<file path="src/rtl/alu_arbiter.sv">
// Round-robin arbiter sharing one combinational ALU between two valid/ready requesters.
module alu_arbiter #(
  parameter int unsigned XLEN  = 64,
  parameter int unsigned CNT_W = 16
) (
  input  logic             clk,
  input  logic             rst_n,
  input  logic             req0_valid,
  output logic             req0_ready,
  input  logic [XLEN-1:0]  req0_a,
  input  logic [XLEN-1:0]  req0_b,
  input  logic [3:0]       req0_op,
  input  logic             req1_valid,
  output logic             req1_ready,
  input  logic [XLEN-1:0]  req1_a,
  input  logic [XLEN-1:0]  req1_b,
  input  logic [3:0]       req1_op,
  output logic             resp0_valid,
  input  logic             resp0_ready,
  output logic             resp1_valid,
  input  logic             resp1_ready,
  output logic [XLEN-1:0]  resp_data,
  output logic             resp_zero,
  output logic             resp_err,
  output logic [XLEN-1:0]  alu_a,
  output logic [XLEN-1:0]  alu_b,
  output logic [3:0]       alu_ctrl,
  input  logic [XLEN-1:0]  alu_result,
  input  logic             alu_zero,
  output logic             busy,
  output logic [CNT_W-1:0] ops_done
);

  typedef enum logic [1:0] {IDLE, EXEC, RESP} state_t;

  state_t           state_q, state_d;
  logic             rr_ptr_q, rr_ptr_d;
  logic             owner_q, owner_d;
  logic [XLEN-1:0]  lat_a_q, lat_a_d;
  logic [XLEN-1:0]  lat_b_q, lat_b_d;
  logic [3:0]       lat_op_q, lat_op_d;
  logic [XLEN-1:0]  resp_data_d;
  logic             resp_zero_d, resp_err_d;
  logic [CNT_W-1:0] ops_done_d;
  logic             resp0_valid_d, resp1_valid_d, busy_d;
  logic             grant0, grant1;
  logic [3:0]       sel_op;

  function automatic logic op_legal(input logic [3:0] op);
    case (op)
      4'b0000, 4'b0001, 4'b0010, 4'b0011,
      4'b0100, 4'b0101, 4'b0110, 4'b1001: op_legal = 1'b1;
      default:                            op_legal = 1'b0;
    endcase
  endfunction

  // ALU is fed only from the latched operands, never straight from a requester
  assign alu_a    = lat_a_q;
  assign alu_b    = lat_b_q;
  assign alu_ctrl = lat_op_q;

  // Arbitration: a lone requester always wins; on contention rr_ptr decides
  always_comb begin
    grant0     = req0_valid && (!req1_valid || !rr_ptr_q);
    grant1     = req1_valid && (!req0_valid ||  rr_ptr_q);
    sel_op     = grant1 ? req1_op : req0_op;
    req0_ready = rst_n && (state_q == IDLE) && grant0;
    req1_ready = rst_n && (state_q == IDLE) && grant1;
  end

  // Next-state and next-register values
  always_comb begin
    state_d     = state_q;
    rr_ptr_d    = rr_ptr_q;
    owner_d     = owner_q;
    lat_a_d     = lat_a_q;
    lat_b_d     = lat_b_q;
    lat_op_d    = lat_op_q;
    resp_data_d = resp_data;
    resp_zero_d = resp_zero;
    resp_err_d  = resp_err;
    ops_done_d  = ops_done;
    case (state_q)
      IDLE: begin
        if (grant0 || grant1) begin
          owner_d  = grant1;
          lat_a_d  = grant1 ? req1_a : req0_a;
          lat_b_d  = grant1 ? req1_b : req0_b;
          lat_op_d = sel_op;
          if (op_legal(sel_op)) begin
            state_d = EXEC;
          end else begin
            // Illegal ops skip the ALU and answer with an error response
            state_d     = RESP;
            resp_data_d = '0;
            resp_zero_d = 1'b0;
            resp_err_d  = 1'b1;
          end
        end
      end
      EXEC: begin
        resp_data_d = alu_result;
        resp_zero_d = alu_zero;
        resp_err_d  = 1'b0;
        state_d     = RESP;
      end
      RESP: begin
        if (owner_q ? resp1_ready : resp0_ready) begin
          if (ops_done != {CNT_W{1'b1}}) ops_done_d = ops_done + CNT_W'(1);
          rr_ptr_d = !owner_q;
          state_d  = IDLE;
        end
      end
      default: state_d = IDLE;
    endcase
    resp0_valid_d = (state_d == RESP) && !owner_d;
    resp1_valid_d = (state_d == RESP) &&  owner_d;
    busy_d        = (state_d != IDLE);
  end

  // State and output registers
  always_ff @(posedge clk or negedge rst_n) begin
    if (!rst_n) begin
      state_q     <= IDLE;
      rr_ptr_q    <= 1'b0;
      owner_q     <= 1'b0;
      lat_a_q     <= '0;
      lat_b_q     <= '0;
      lat_op_q    <= '0;
      resp_data   <= '0;
      resp_zero   <= 1'b0;
      resp_err    <= 1'b0;
      ops_done    <= '0;
      resp0_valid <= 1'b0;
      resp1_valid <= 1'b0;
      busy        <= 1'b0;
    end else begin
      state_q     <= state_d;
      rr_ptr_q    <= rr_ptr_d;
      owner_q     <= owner_d;
      lat_a_q     <= lat_a_d;
      lat_b_q     <= lat_b_d;
      lat_op_q    <= lat_op_d;
      resp_data   <= resp_data_d;
      resp_zero   <= resp_zero_d;
      resp_err    <= resp_err_d;
      ops_done    <= ops_done_d;
      resp0_valid <= resp0_valid_d;
      resp1_valid <= resp1_valid_d;
      busy        <= busy_d;
    end
  end

endmodule

</file>
<file path="config.mk">
export PLATFORM = ihp-sg13g2
export DESIGN_NAME = alu_arbiter
export DESIGN_NICKNAME = d
export VERILOG_FILES = /design/src/rtl/alu_arbiter.sv
export SDC_FILE = /design/constraint.sdc
export NUM_CORES = 1
export LEC_CHECK = 0
export ABC_AREA = 1
export BUFFER_PORTS_ARGS = -buffer_cell sg13g2_buf_2
export CAP_MARGIN = 0
export CELL_PAD_IN_SITES_DETAIL_PLACEMENT = 1
export CELL_PAD_IN_SITES_GLOBAL_PLACEMENT = 2
export CORE_AREA = 18 18 285 288
export DETAILED_ROUTE_END_ITERATION = 8
export DIE_AREA = 0 0 303 306
export GPL_TIMING_DRIVEN = 0
export PLACE_DENSITY = 0.82
export SLEW_MARGIN = 5
export SYNTH_ARGS = -nofsm -noshare
export SYNTH_HDL_FRONTEND = slang
export SYNTH_SLANG_ARGS = --single-unit
</file>
<file path="constraint.sdc">
create_clock -name clk -period 1.6 [get_ports clk]
set_input_delay 0.08 -clock clk [delete_from_list [all_inputs] [get_ports clk]]
set_output_delay 0.08 -clock clk [all_outputs]
set_load 0.05 [all_outputs]
</file>
# Yosys cells after proc, flatten, opt, wreduce, memory -nomap -nowiden

Memories as Yosys holds them, arrays and structs flattened.
Index checks and enable logic that the tools add are counted.

Memories: 1
Input port bits: 335
Output and inout port bits: 219
Word-level logic and storage cells: 64
Register bits: 221
Bits in read-only memories: 16

Memories:

| memory           | depth | bits a word | read ports | clocked after Yosys merged registers in | wr ports | line | source |
|---|---|---|---|---|---|---|---|
| (name not given) | 16    | 1           | 1          | 0                                       | 0        | 50   | `case (op)` |

Add/subtract/negate cells: 1
Muxes and demuxes: 21
Reductions and logical operators: 22
Eq/ne operators: 6

Operators with widths:

| operator                | number |
|---|---|
| $mux W64                | 4 |
| $pmux W64 S2            | 1 |
| $add A16 B1 Y16 const B | 1 |
| $ne A16 B16 Y1 const B  | 1 |
| $mux W1                 | 9 |
| $logic_and A1 B1 Y1     | 7 |
| $mux W2                 | 3 |
| $pmux W2 S3             | 1 |
| $reduce_and A3 Y1       | 2 |
| $logic_not A1 Y1        | 5 |
| $eq A2 B2 Y1 const B    | 2 |
| $mux W4                 | 1 |
| $pmux W1 S2             | 2 |
| $reduce_and A2 Y1       | 2 |
| $reduce_bool A2 Y1      | 2 |
| $logic_or A1 B1 Y1      | 3 |
| $eq A2 B1 Y1 const B    | 1 |
| $logic_not A2 Y1        | 1 |
| $ne A2 B1 Y1 const B    | 1 |
| $ne A2 B2 Y1 const B    | 1 |

# Logic depth before layout (Yosys ltp)

Gate-level depths: netlist of the first run.
An unclocked memory read counts as a cell.

Depth after elaboration: 12
Depth in mapped cells: 16
Mapped depth without buffers: 13

# Least setup slack after synthesis of the first run

No wires, ideal clock.

Kind: reg-to-reg
From: register ops_done[0]
To: register ops_done[9]
Clock period less this slack: 1.803 ns
Path buffers: 2
Stages on the path, launching flop included: 13
Arrival: 1.684 ns
Setup slack: -0.203 ns
Path through: dfrbpq_1 -> nand2_2 -> nor3_2 -> nand4_1 -> nor3_2 -> nand3_1 -> nor3_2 -> nand3_1 -> buf_4 -> nand2_2 -> buf_8 -> nand2_2 -> nand2_2

Longest elaborated chain between the ends: 2
Elaborated cells between the ends (all ways): 3
Classes of those cells: add/sub (1); eq/ne (1); reduce/logical (1)

Ends and longest elaborated chain:

| what                                                                    | line | source |
|---|---|---|
| from (decl)                                                             | 31   | `output logic [CNT_W-1:0] ops_done` |
| from (signal assigned)                                                  | 147  | `ops_done <= ops_done_d;` |
| parallel branches: the longest is 2 deep, another holds $add A16 B1 Y16 | --   |  |

Parallel ways; which one is timed is not known.
A chain may end at the register's enable or synchronous reset.

# Worst setup path in the final report of the first run

From: register rr_ptr_q
To: register resp_data[50]

Longest elaborated chain between the ends: 8
Elaborated cells between the ends (all ways): 13
Classes of those cells: eq/ne (2); mux (3); reduce/logical (7); memory (1)

Ends and longest elaborated chain:

| what                          | line | source |
|---|---|---|
| from (decl)                   | 37   | `logic rr_ptr_q, rr_ptr_d;` |
| from (signal assigned)        | 139  | `rr_ptr_q <= rr_ptr_d;` |
| $logic_or A1 B1 Y1            | 65   | `grant1 = req1_valid && (!req0_valid \|\| rr_ptr_q);` |
| $logic_and A1 B1 Y1           | 65   |  |
| $mux W4                       | 66   | `sel_op = grant1 ? req1_op : req0_op;` |
| $mem_v2 Z16 W1                | --   |  |
| $mux W1                       | 85   | `if (grant0 \|\| grant1) begin` |
| $mux W1                       | 83   | `case (state_q)` |
| $ne A2 B2 Y1 (no line)        | --   |  |
| $reduce_and A3 Y1 (no line) * | --   |  |
| to (signal assigned)          | 144  | `resp_data <= resp_data_d;` |
| to (decl)                     | 22   | `output logic [XLEN-1:0] resp_data,` |

Every way passes the cells marked *; elsewhere a longest branch is shown, timed or not. The select of a mux whose other input is x is not followed.

==> results.md, run 1 <==
- Status: complete, but fails checks
- Violations in the final reports: negative setup slack
- Die ar.: 92,720 um2
- Register bit total from synthesis: approximately 220
- Routed via count: around 13,000
- Metal4 track demand over resource in global routing: less than 1%
- Switching power summed over all nets: approximately 11 mW
- DRC violation total after the first TritonRoute iteration: between 800 and 900
- Clock Latency Late Sink: 320 ps
- Grt ovf: 0
- Clock-pin slew of the registers on the worst-case setup and hold paths: roughly 30 ps
- Final critical-path required period: 1639 ps
- Share of the yosys chip area belonging to registers: about three fifths
- Die boundary width: just over 300 um
- Cell Area, Synth: about 18,000 um2
- Final Hold Vio Count: 0
- Number of max-cap violations: 0
- Crit path launch type: register
- GR peak layer: Metal2
- Area share of the largest cell type after synthesis: 59.14%
- Crit. End Element: register
- CP Max Fanout: 8
- Last weighted congestion value of the routability-driven placer: approximately 0.65
- Number of antenna cells inserted: 0
- Reg-to-reg endpoint: resp_data[50]
- Startpoint of the most critical hold path: req1_b[58]
- Vertical extent of the die: between 300 and 400 um
- Number of tap cells added at floorplan: 0
- Metal2 GRT Util: 30.06%
- Required time of the critical path: 1770 ps
- NumNets Final: 2,552
- Root Buffer: sg13g2_buf_8
- Class of the most critical setup path: reg2reg
- Clock tree skew after final layout: 11.08 ps
- Largest net degree at the start of global routing: 9
- Wire length of the first global-routing pass: ~130,000 um
- Maximum clock insertion buffer count: 3
- GR Util All Layers: 12.29%
- Sinks on the clock net: about 220
- Final Hold Slack: about 32 ps
- Part of the power in the clock network: about 16%
- Count of endpoints failing setup in the final report: 16
- Distinct cells, synth: 23
- Area of the core region: 71,500 um2
- Max-fanout violation count: 0
- DRT Pass-1 Iters: 4
- Worst slew pin tran: between 300 and 400 ps
- Relative slew slack: between 80 and 90%
- End-of-flow core utilization: 45.09%
- Fmax: 610.2 MHz
- Power density normalized to cell area: approximately 900 nW/um2
- Most frequent cells after synthesis: sg13g2_dfrbpq_1, sg13g2_nand2_1, sg13g2_inv_1
- Gate count after technology mapping: about 1,100
- Peak supply drop: ~19,000 uV
- Number of instances on the worst hold path: 3
- Half-perimeter wire length after placement: roughly 60,000 um
- Worst setup path start: rr_ptr_q
- DRT Wirelength: about 90,000 um
- Metal3 capacity usage during global routing: 19.80%
- Combinational Power Share: between 40% and 50%
- Mean instance size in the synthesized netlist: 15.97 um2
- FF-to-FF setup slack: -40 ps
- Static Leakage: ~2500 nW
- Depth of the worst register-to-register path: 16
- Post-route ant nets: 0
- Via-per-instance ratio: ~6
- Share of layout cells above drive strength 1: between 30% and 40%
- Number of core rows: 71
- Cell type contributing the most total cell area after synthesis: sg13g2_dfrbpq_1
- Initial Utilization: roughly a quarter
- Worst-case hold path end point: alu_b[58]
- DRC Markers: 0
- Avg WL per Cell: between 40 and 50 um
- Worst-case setup margin in the final layout: -38.93 ps
- Most common cell in the synthesized netlist: sg13g2_dfrbpq_1
- Cts bufs inserted: 33
- Depth of the CTS H-tree: 2
- Flop pwr share: 40.8%
- Number of global-route vias before repair: about 14,000
- Class of the most critical hold timing path: in2reg
- Total power of the final layout: between 20 and 30 mW
- Antenna violations before repair: 0
- Share of the clock period used by the worst path after layout: 102.4%
- Commonest register cell after synthesis: sg13g2_dfrbpq_1
- Post-synth net total: between 1,000 and 1,500
- Count of pins over their slew limit: 0
- Worst reg2reg path startpoint: rr_ptr_q
- Largest cells by area after synthesis: sg13g2_dfrbpq_1, sg13g2_nand2_1, sg13g2_a22oi_1, sg13g2_a21oi_1, sg13g2_inv_1
- TritonCTS clock tree: built
- Switching share of power: 38.72%
- IO buf count: between 500 and 600
- Synthesis-to-finish area growth: 76.02%
- Endpoint arrival time on the critical path: approximately 1800 ps
- Synthesis Warnings: 1
- Unrepaired setup endpoints after global routing: true
- Count of pins on the block boundary: 554
- Pint: 17.81 mW
- Worst-case setup slack after placement: -914.0 ps
-- area by class of cell --
cell class,count,area (um2)
plain buffers,74,800.2
multi-input cells,635,5975
flip-flops and latches,221,10840
fillers,4934,39260
clock buffers,34,1412
inverters,213,1170
repair buffers,1039,12040
-- worst max-delay path: stages (launching register included) --
cell	delay, ps
sg13g2_dfrbpq_2	180
sg13g2_inv_2	30
sg13g2_nand2_2	40
sg13g2_nand2_2	60
sg13g2_buf_8	100
sg13g2_mux2_2	220
sg13g2_o21ai_1	130
sg13g2_nand2_2	80
sg13g2_o21ai_1	60
sg13g2_nand2_2	80
sg13g2_nand2_2	80
sg13g2_buf_8	90
sg13g2_buf_16	80
sg13g2_buf_16	70
sg13g2_buf_16	70
sg13g2_nand2_2	50
sg13g2_o21ai_1	60
-- sequential cells by signal (all words and copies together) (netlist names) --
signal,cells
owner_q,1
alu_ctrl,4
alu_a,64
state_q,2
ops_done,16
rr_ptr_q,1
alu_b,64
resp0_valid,1
resp_err,1
resp_data,64
busy,1
resp1_valid,1
resp_zero,1
-- worst max-delay path by stage --
stage          slack [ps]  cells after the start       endpoint
6_report              -40                     16  resp_data[50]
4_1_cts               -60                     16  resp_data[46]
3_5_place_dp         -910                     17  resp_data[46]
5_1_grt              -190                     16  resp_data[50]
3_3_place_gp        -1790                      1      alu_b[44]
2_1_floorplan         -90                     12    ops_done[9]
-- stage by stage --
stage / instance area (um2) / TNS [ps] / instances
3_5_place_dp: 24190 / -86880 / 1817
2_1_floorplan: 18320 / -945.0 / 1147
6_report: 32230 / -207.5 / 2216
5_1_grt: 32230 / -8502 / 2216
4_1_cts: 31730 / -1016 / 2207
3_3_place_gp: 23340 / -381010 / 1700
-- power by group through the flow --
stage | sequential [mW] | combinational [mW] | clock (mW)
final | 11.9 | 12.7 | 4.52
after detailed placement | 11.7 | 10.6 | 0
after global routing | 12.0 | 13.4 | 4.75
after floorplan | 15.4 | 2.60 | 0
after global placement | 11.7 | 10.1 | 0
after CTS | 11.7 | 12.0 | 4.54
-- metal layers --
layer / vias up / wire, um
Metal3: 567 / 40500
Metal5: - / 65
Metal4: 8 / 4365
Metal2: 6680 / 45090
Metal1: 6056 / -
-- cells by family (layout without fill, tap and decap cells) --
kind of cell    after synthesis  in the layout  synth area share (%)
compound gates              341            341                 18.15
xor+xnor                      7              7                0.5550
buf+inv                     291           1360                 9.643
flops                       221            221                 59.14
mux                           4              4                0.3964
simple gates                283            283                 12.12
-- timing repair --
action,4_1_cts,5_1_grt
setup buffers,48,18
endpoints found under the hold margin,193,0
setup endpoints to repair,213,179
hold buffers,317,0
pin swaps,14,13
resized for setup,106,96
-- placed cells by master (no fill, tap or decap) --
cell / synthesis / final
sg13g2_buf_16: 0 / 42
sg13g2_nor2_2: 0 / 4
sg13g2_inv_4: 0 / 1
sg13g2_dfrbpq_2: 0 / 5
sg13g2_buf_2: 1 / 585
sg13g2_xnor2_1: 4 / 4
sg13g2_inv_2: 0 / 3
sg13g2_nand3_1: 18 / 18
sg13g2_nand2b_1: 3 / 3
sg13g2_dlygate4sd3_1: 0 / 317
sg13g2_dfrbpq_1: 221 / 216
sg13g2_nor3_2: 3 / 3
sg13g2_and3_1: 1 / 1
sg13g2_inv_1: 213 / 209
sg13g2_a21oi_1: 133 / 133
sg13g2_a22oi_1: 129 / 129
sg13g2_nor3_1: 1 / 1
sg13g2_mux2_2: 0 / 2
sg13g2_and2_1: 1 / 1
sg13g2_nor2b_1: 4 / 4
sg13g2_nand2_1: 216 / 151
sg13g2_o21ai_1: 79 / 79
sg13g2_mux2_1: 4 / 2
sg13g2_xor2_1: 3 / 3
sg13g2_buf_1: 73 / 174
sg13g2_nand2_2: 22 / 87
sg13g2_buf_8: 1 / 20
sg13g2_nand4_1: 1 / 1
sg13g2_buf_4: 3 / 9
sg13g2_nor2_1: 13 / 9
Power figures use the tool's default switching activity.
==> inputs of run 2 (changes only) <==
- HOLD_SLACK_MARGIN: unset -> 0.1
- clock period: 1.6 -> 1.5 ns (I/O delays scaled with it)
==> run 2 against run 1 <==
- the flow still finishes with violations (negative setup slack)
- die area is the same
- largest power group unchanged
- clock skew fell by 1.4 ps
- core utilization rose by 0.54 points
- critical endpoint is now resp_data[54]
- sequential share of layout area is 0.40 points lower
- clock power up 7.7%
- cell count grew 0.41%
- maximum frequency rose by 1.1%
==> results.md, run 2 (synthesis results as in run 1) <==
- Root Buffer: sg13g2_buf_8
- Worst Path Buf+Inv: 6
- Number of instances on the worst hold path: 5
- Required time of the critical path: approximately 1700 ps
- Die boundary width: approximately 300 um
- Worst reg2reg path startpoint: rr_ptr_q
- Number of tap cells added at floorplan: 0
- Maximum clock insertion buffer count: 3
- Vertical extent of the die: a little over 300 um
- Power density normalized to cell area: 971.2 nW/um2
- Clock-pin slew of the registers on the worst-case setup and hold paths: 30 ps
- DRT Pass-1 Iters: 5
- Final Hold Slack: between 100 and 150 ps
- Number of max-cap violations: 0
- Number of global-route vias before repair: roughly 14,000
- Wire length of the first global-routing pass: approximately 130,000 um
- Sinks on the clock net: 221
- Commonest non-fill, non-tap cell in the layout: sg13g2_buf_2
- Final std cell area, no fill: approximately 33,000 um2
- Largest net degree at the start of global routing: 9
- Wire length on Metal2: ~47,000 um
- Cell depth of the worst setup path: 16
- Multi-input logic area: 6022 um2
- Layout Cells excl Fill: around 2,200
- Grt ovf: 0
- Endpoint arrival time on the critical path: 1790 ps
- Final critical-path required period: between 1500 and 2000 ps
- Worst slew pin tran: 305.8 ps
- Depth of the worst register-to-register path: 16
- Count of pins over their slew limit: 0
- NumNets Final: around 2,600
- Worst-case setup slack after placement: -1034 ps
- Share of the clock period used by the worst path after layout: 108.1%
- WL Metal4: approximately 5400 um
- CP Max Fanout: 8
- Routed length on Metal3: 40,410 um
- End-of-flow core utilization: between 40% and 50%
- Clock Latency Late Sink: roughly 330 ps
- Synthesis-to-finish area growth: 78.14%
- Static Leakage: about 2500 nW
- FF-to-FF setup slack: -120 ps
- Commonest non-fill, non-tap cells in the layout: sg13g2_buf_2, sg13g2_dlygate4sd3_1, sg13g2_dfrbpq_1
- Initial Utilization: between 20% and 30%
- Unrepaired setup endpoints after global routing: true
- Antenna violations before repair: 0
- Class of the most critical setup path: reg2reg
- Count of endpoints failing setup in the final report: 62
- Post-route ant nets: 0
- GR Util All Layers: 12.64%
- Share of layout cells above drive strength 1: 34.97%
- Most repeated library cell on the critical path: sg13g2_nand2_2
- Status: complete, but fails checks
- Fmax: 616.9 MHz
- Worst-case hold path end point: ops_done[15]
- Delay of the slowest critical-path stage: 190 ps
- Relative slew slack: 87.81%
- Final Hold Vio Count: 0
- Top Metal Used: Metal5
- Total power of the final layout: approximately 32 mW
- Via-per-instance ratio: 6.034
- Violations in the final reports: negative setup slack
- Crit path launch type: register
- Cts bufs inserted: 33
- TritonCTS clock tree: built
- Crit. End Element: register
- Reg-to-reg endpoint: resp_data[54]
- Placed insts: 1,815
- Largest delay share family, worst path: buffers and inverters
- Max-fanout violation count: 0
- Depth of the CTS H-tree: 2
- Half-perimeter wire length after placement: ~60,000 um
- Clock tree skew after final layout: about 9.6 ps
- DRC violation total after the first TritonRoute iteration: roughly 1,100
- Startpoint of the most critical hold path: resp0_ready
- Number of core rows: 71
- Count of pins on the block boundary: approximately 550
- Sequential cell area in the final layout: ~11,000 um2
- Instance area at placement: 24,180 um2
- Total of fill cells in the finished design: 4,902
- Worst-path cell with the longest stage delay: sg13g2_dfrbpq_2
- Class of the most critical hold timing path: in2reg
- IO buf count: roughly 550
- Avg WL per Cell: 41.65 um
- DRC Markers: 0
- Die ar.: ~90,000 um2
- Area of the core region: just over 70,000 um2
- DRT Wirelength: between 90,000 and 100,000 um
- Number of antenna cells inserted: 0
- Routed via count: approximately 13,000
- Peak supply drop: around 11,000 uV
- Worst-case setup margin in the final layout: -121.0 ps
- Last weighted congestion value of the routability-driven placer: roughly 0.66
- Cell Chain, Critical Path: inv_2 -> nand2_2 -> nand2_2 -> buf_8 -> mux2_1 -> o21ai_1 -> nand2_2 -> o21ai_1 -> nand2_2 -> nand2_2 -> buf_8 -> buf_16 -> buf_16 -> buf_16 -> nand2_2 -> o21ai_1
- Fin Setup TNS: -3825 ps
## run 2: worst max-delay path by stage
stage                 from             to  slack, ps
6_report          rr_ptr_q  resp_data[54]       -120
5_1_grt           rr_ptr_q  resp_data[54]       -270
4_1_cts        ops_done[0]   ops_done[12]       -140
3_5_place_dp      rr_ptr_q  resp_data[42]      -1030
3_3_place_gp         rst_n      alu_b[36]      -1920
2_1_floorplan  ops_done[1]    ops_done[9]       -190
## run 2: tightest hold or removal path: stages
cell            delay (ps)
sg13g2_buf_2            60
sg13g2_a21oi_1         110
sg13g2_nor3_1           70
sg13g2_inv_1            50
sg13g2_o21ai_1          60
## run 2: area by class of cell
type                            count  share of cell area, %
Buffer                             74                  2.531
Multi-Input combinational cell    635                  18.46
Sequential cell                   221                  33.21
Timing Repair Buffer             1048                  37.85
Inverter                          213                  3.621
Clock buffer                       34                  4.327
## run 2: routing by layer
| metal | vias to the layer above | track usage [%] |
|---|---|---|
| Metal3 | 627 | 19.65 |
| Metal1 | 6077 | - |
| Metal5 | - | 0 |
| Metal2 | 6698 | 31.46 |
| Metal4 | 24 | 0.8276 |
## run 2: what timing repair did
action                                 4_1_cts  5_1_grt
hold buffers                               330        0
setup buffers                               67       23
endpoints found under the hold margin      198        0
gates resized for setup                    134       91
pin swaps                                   11       10
setup endpoints to repair                  211      188
cloned                                       0        0
## run 2: power breakdown
part | switching [mW] | internal, mW
registers | 1.12 | 11.6
logic | 9.32 | 4.82
clock network | 1.88 | 2.99
total | 12.3 | 19.4
==> inputs of run 3 (changes only) <==
- ABC_AREA: 1 -> 0
- CORE_AREA: 18 18 285 288 -> 18 18 279 282
- DIE_AREA: 0 0 303 306 -> 0 0 297 300
- PLACE_DENSITY: 0.82 -> 0.81
==> run 3 against run 2 <==
- the run now ends clean
- sequential cell count is the same
- sequential power is essentially flat
- non-clock buffer count shrank 92
- critical path type unchanged
- highest routed layer is now Metal4
==> results.md, run 3 <==
- Fmax: ~700 MHz
- Pint: 19.86 mW
- Fin Setup TNS: 0 ps
- Power density normalized to cell area: 974.9 nW/um2
- Commonest register cell after synthesis: sg13g2_dfrbpq_1
- Count of pins over their slew limit: 0
- Vertical extent of the die: ~300 um
- DRC Markers: 0
- Required time of the critical path: 1680 ps
- Cts bufs inserted: 33
- Register bit total from synthesis: between 200 and 250
- Area of the core region: about 68,000 um2
- Routed length on Metal3: approximately 34,000 um
- Crit. End Element: register
- Delay of the slowest critical-path stage: around 400 ps
- Share of the yosys chip area belonging to registers: between 50% and 60%
- Grt ovf: 0
- IO buf count: 553
- Peak supply drop: ~45,000 uV
- Number of max-cap violations: 0
- Final critical-path required period: approximately 1400 ps
- Post-route ant nets: 0
- Worst slew pin tran: 278.5 ps
- Distinct cells, synth: 27
- Clock tree skew after final layout: around 11 ps
- Largest net degree at the start of global routing: 11
- Count of pins on the block boundary: between 500 and 600
- Cell Chain, Critical Path: nand2b_2 -> nand2_2 -> buf_8 -> buf_2 -> mux2_1 -> dlygate4sd3_1 -> mux2_1
- DRT Wirelength: just under 80,000 um
- Worst Path Buf+Inv: 3
- Static Leakage: roughly 2400 nW
- Part of the power in the clock network: 15.3%
- Synthesis-to-finish area growth: 67.68%
- Root Buffer: sg13g2_buf_8
- Endpoint arrival time on the critical path: approximately 1600 ps
- Crit path launch type: register
- Commonest non-fill, non-tap cells in the layout: sg13g2_buf_2, sg13g2_dlygate4sd3_1, sg13g2_mux2_1
- Gate count after technology mapping: 829
- Avg WL per Cell: around 43 um
- Cell type contributing the most total cell area after synthesis: sg13g2_dfrbpq_1
- Commonest non-fill, non-tap cell in the layout: sg13g2_buf_2
- Switching power summed over all nets: roughly 11 mW
- Placed insts: 1,468
- CP Max Fanout: 7
- Share of the clock period used by the worst path after layout: between 90% and 100%
- Class of the most critical setup path: reg2reg
- Clock-pin slew of the registers on the worst-case setup and hold paths: 30 ps
- Last weighted congestion value of the routability-driven placer: 0.6311
- Number of tap cells added at floorplan: 0
- Most frequent cells after synthesis: sg13g2_mux2_1, sg13g2_dfrbpq_1, sg13g2_nand2_1
- Half-perimeter wire length after placement: 51,130 um
- Initial Utilization: between 20% and 30%
- Share of layout cells above drive strength 1: a little over a third
- Mean instance size in the synthesized netlist: about 23 um2
- Final Hold Vio Count: 0
- Antenna violations before repair: 0
- Most repeated library cell on the critical path: sg13g2_mux2_1
- Total of fill cells in the finished design: around 4,400
- Number of core rows: slightly below 70
- Class of the most critical hold timing path: in2reg
- Worst-path cell with the longest stage delay: sg13g2_dlygate4sd3_1
- Switching share of power: 35.54%
- Cell Area, Synth: 18,850 um2
- Relative slew slack: between 80% and 90%
- Max-fanout violation count: 0
- Maximum clock insertion buffer count: 3
- Wire length on Metal2: between 40,000 and 50,000 um
- Synthesis Warnings: 1
- Wire length of the first global-routing pass: ~110,000 um
- Routed via count: roughly 11,000
- Status: finished, final reports clean
- Flop pwr share: between 40% and 50%
- FF-to-FF setup slack: 70 ps
- TritonCTS clock tree: built
- NumNets Final: around 2,200
- Post-synth net total: ~1,200
- Largest delay share family, worst path: buffers and inverters
- Depth of the CTS H-tree: 2
- GR Util All Layers: between 10% and 20%
- Sinks on the clock net: ~220
- Area share of the largest cell type after synthesis: 57.43%
- Via-per-instance ratio: 5.936
- WL Metal4: 2608 um
- Die boundary width: 297 um
- Count of endpoints failing setup in the final report: 0
- Most common cell in the synthesized netlist: sg13g2_mux2_1
- DRT Pass-1 Iters: 5
- Combinational Power Share: a little over two fifths
- Largest cells by area after synthesis: sg13g2_dfrbpq_1, sg13g2_mux2_1, sg13g2_nand2_1, sg13g2_a21oi_1, sg13g2_buf_8
- Die ar.: 89,100 um2
- DRC violation total after the first TritonRoute iteration: approximately 560
- Number of global-route vias before repair: approximately 12,000
- Final Hold Slack: between 100 and 150 ps
- Clock Latency Late Sink: just over 300 ps
- Number of antenna cells inserted: 0
- Layout Cells excl Fill: 1,837
## run 3: cell count changes after synthesis, moves of 7 or more
cell,previous run,this run
sg13g2_nand3_1,18,4
sg13g2_buf_1,73,13
sg13g2_buf_4,3,10
sg13g2_nand2_1,216,144
sg13g2_o21ai_1,79,3
sg13g2_buf_2,1,19
sg13g2_a22oi_1,129,3
sg13g2_a21oi_1,133,73
sg13g2_nand2_2,22,0
sg13g2_inv_1,213,5
sg13g2_buf_8,1,14
sg13g2_mux2_1,4,268
sg13g2_nor2_1,13,6
## run 3: cells by family (layout without fill, tap and decap cells)
logic type | count (synthesis) | in the layout | synth area share (%)
simple gates | 188 | 188 | 7.998
compound gates | 85 | 85 | 4.234
mux | 268 | 268 | 25.79
buf+inv | 61 | 1069 | 4.081
xor+xnor | 6 | 6 | 0.4620
flops | 221 | 221 | 57.43
## run 3: path summary, 6_finish.rpt
check / start / end / cells past startpoint
worst max-delay path: rr_ptr_q / alu_b[18] / 7
worst min-delay path: req1_b[55] / alu_b[55] / 3
worst max register to register: rr_ptr_q / alu_b[18] / 7
worst min register to register: resp_data[23] / resp_data[23] / 2
max in group asynchronous: rst_n / alu_a[18] / 6
min in group asynchronous: rst_n / alu_b[43] / 3
## run 3: cell type report
| type | count | area (um2) | share of cell area [%] |
|---|---|---|---|
| repair buffers | 974 | 11290 | 35.71 |
| flip-flops and latches | 221 | 10830 | 34.26 |
| multi-input cells | 547 | 7268 | 22.99 |
| clock buffers | 34 | 1412 | 4.466 |
| plain buffers | 56 | 785.6 | 2.485 |
| inverters | 5 | 27.22 | 0.08610 |
## run 3: per-layer routing
metal   track usage, %  vias up  share of wire, %
Metal5               0        -                 0
Metal2           26.99     5508                54
Metal3           16.69      293                43
Metal1               -     5103                 -
Metal4          0.5972        0               3.3
## run 3: per-stage QoR
stage | util (%) | setup slack (ps) | power [mW] | area (um2)
final | 46.50 | 65.82 | 30.82 | 31610
after floorplan | - | 250.0 | 20.77 | 18850
after global routing | 46.50 | -1.065 | 31.87 | 31610
after CTS | 45.74 | 1.826 | 30.40 | 31100
after global placement | 35.11 | -1802 | 24.68 | 23870
after detailed placement | 36.03 | -621.8 | 25.02 | 24490
## run 3: worst register-to-register path, delay by kind of cell (launching register included)
kind | cells | stage delay, ps
buf+inv | 3 | 600
mux | 2 | 290
simple gates | 2 | 240
flops | 1 | 200
## run 3: repair_timing
item	CTS	global route
hold buffers	302	26
hold endpoints to repair	198	26
endpoints found under the setup margin	130	141
gates resized for setup	48	17
pin swaps	4	1
setup buffers	6	0
## run 3: power groups by stage
stage / clock network (mW) / logic, mW / registers, mW
2_1_floorplan: 0 / 3.54 / 17.2
3_3_place_gp: 0 / 11.8 / 12.9
3_5_place_dp: 0 / 12.1 / 12.9
4_1_cts: 4.76 / 12.8 / 12.9
5_1_grt: 4.96 / 13.7 / 13.2
6_report: 4.71 / 13.1 / 13.0
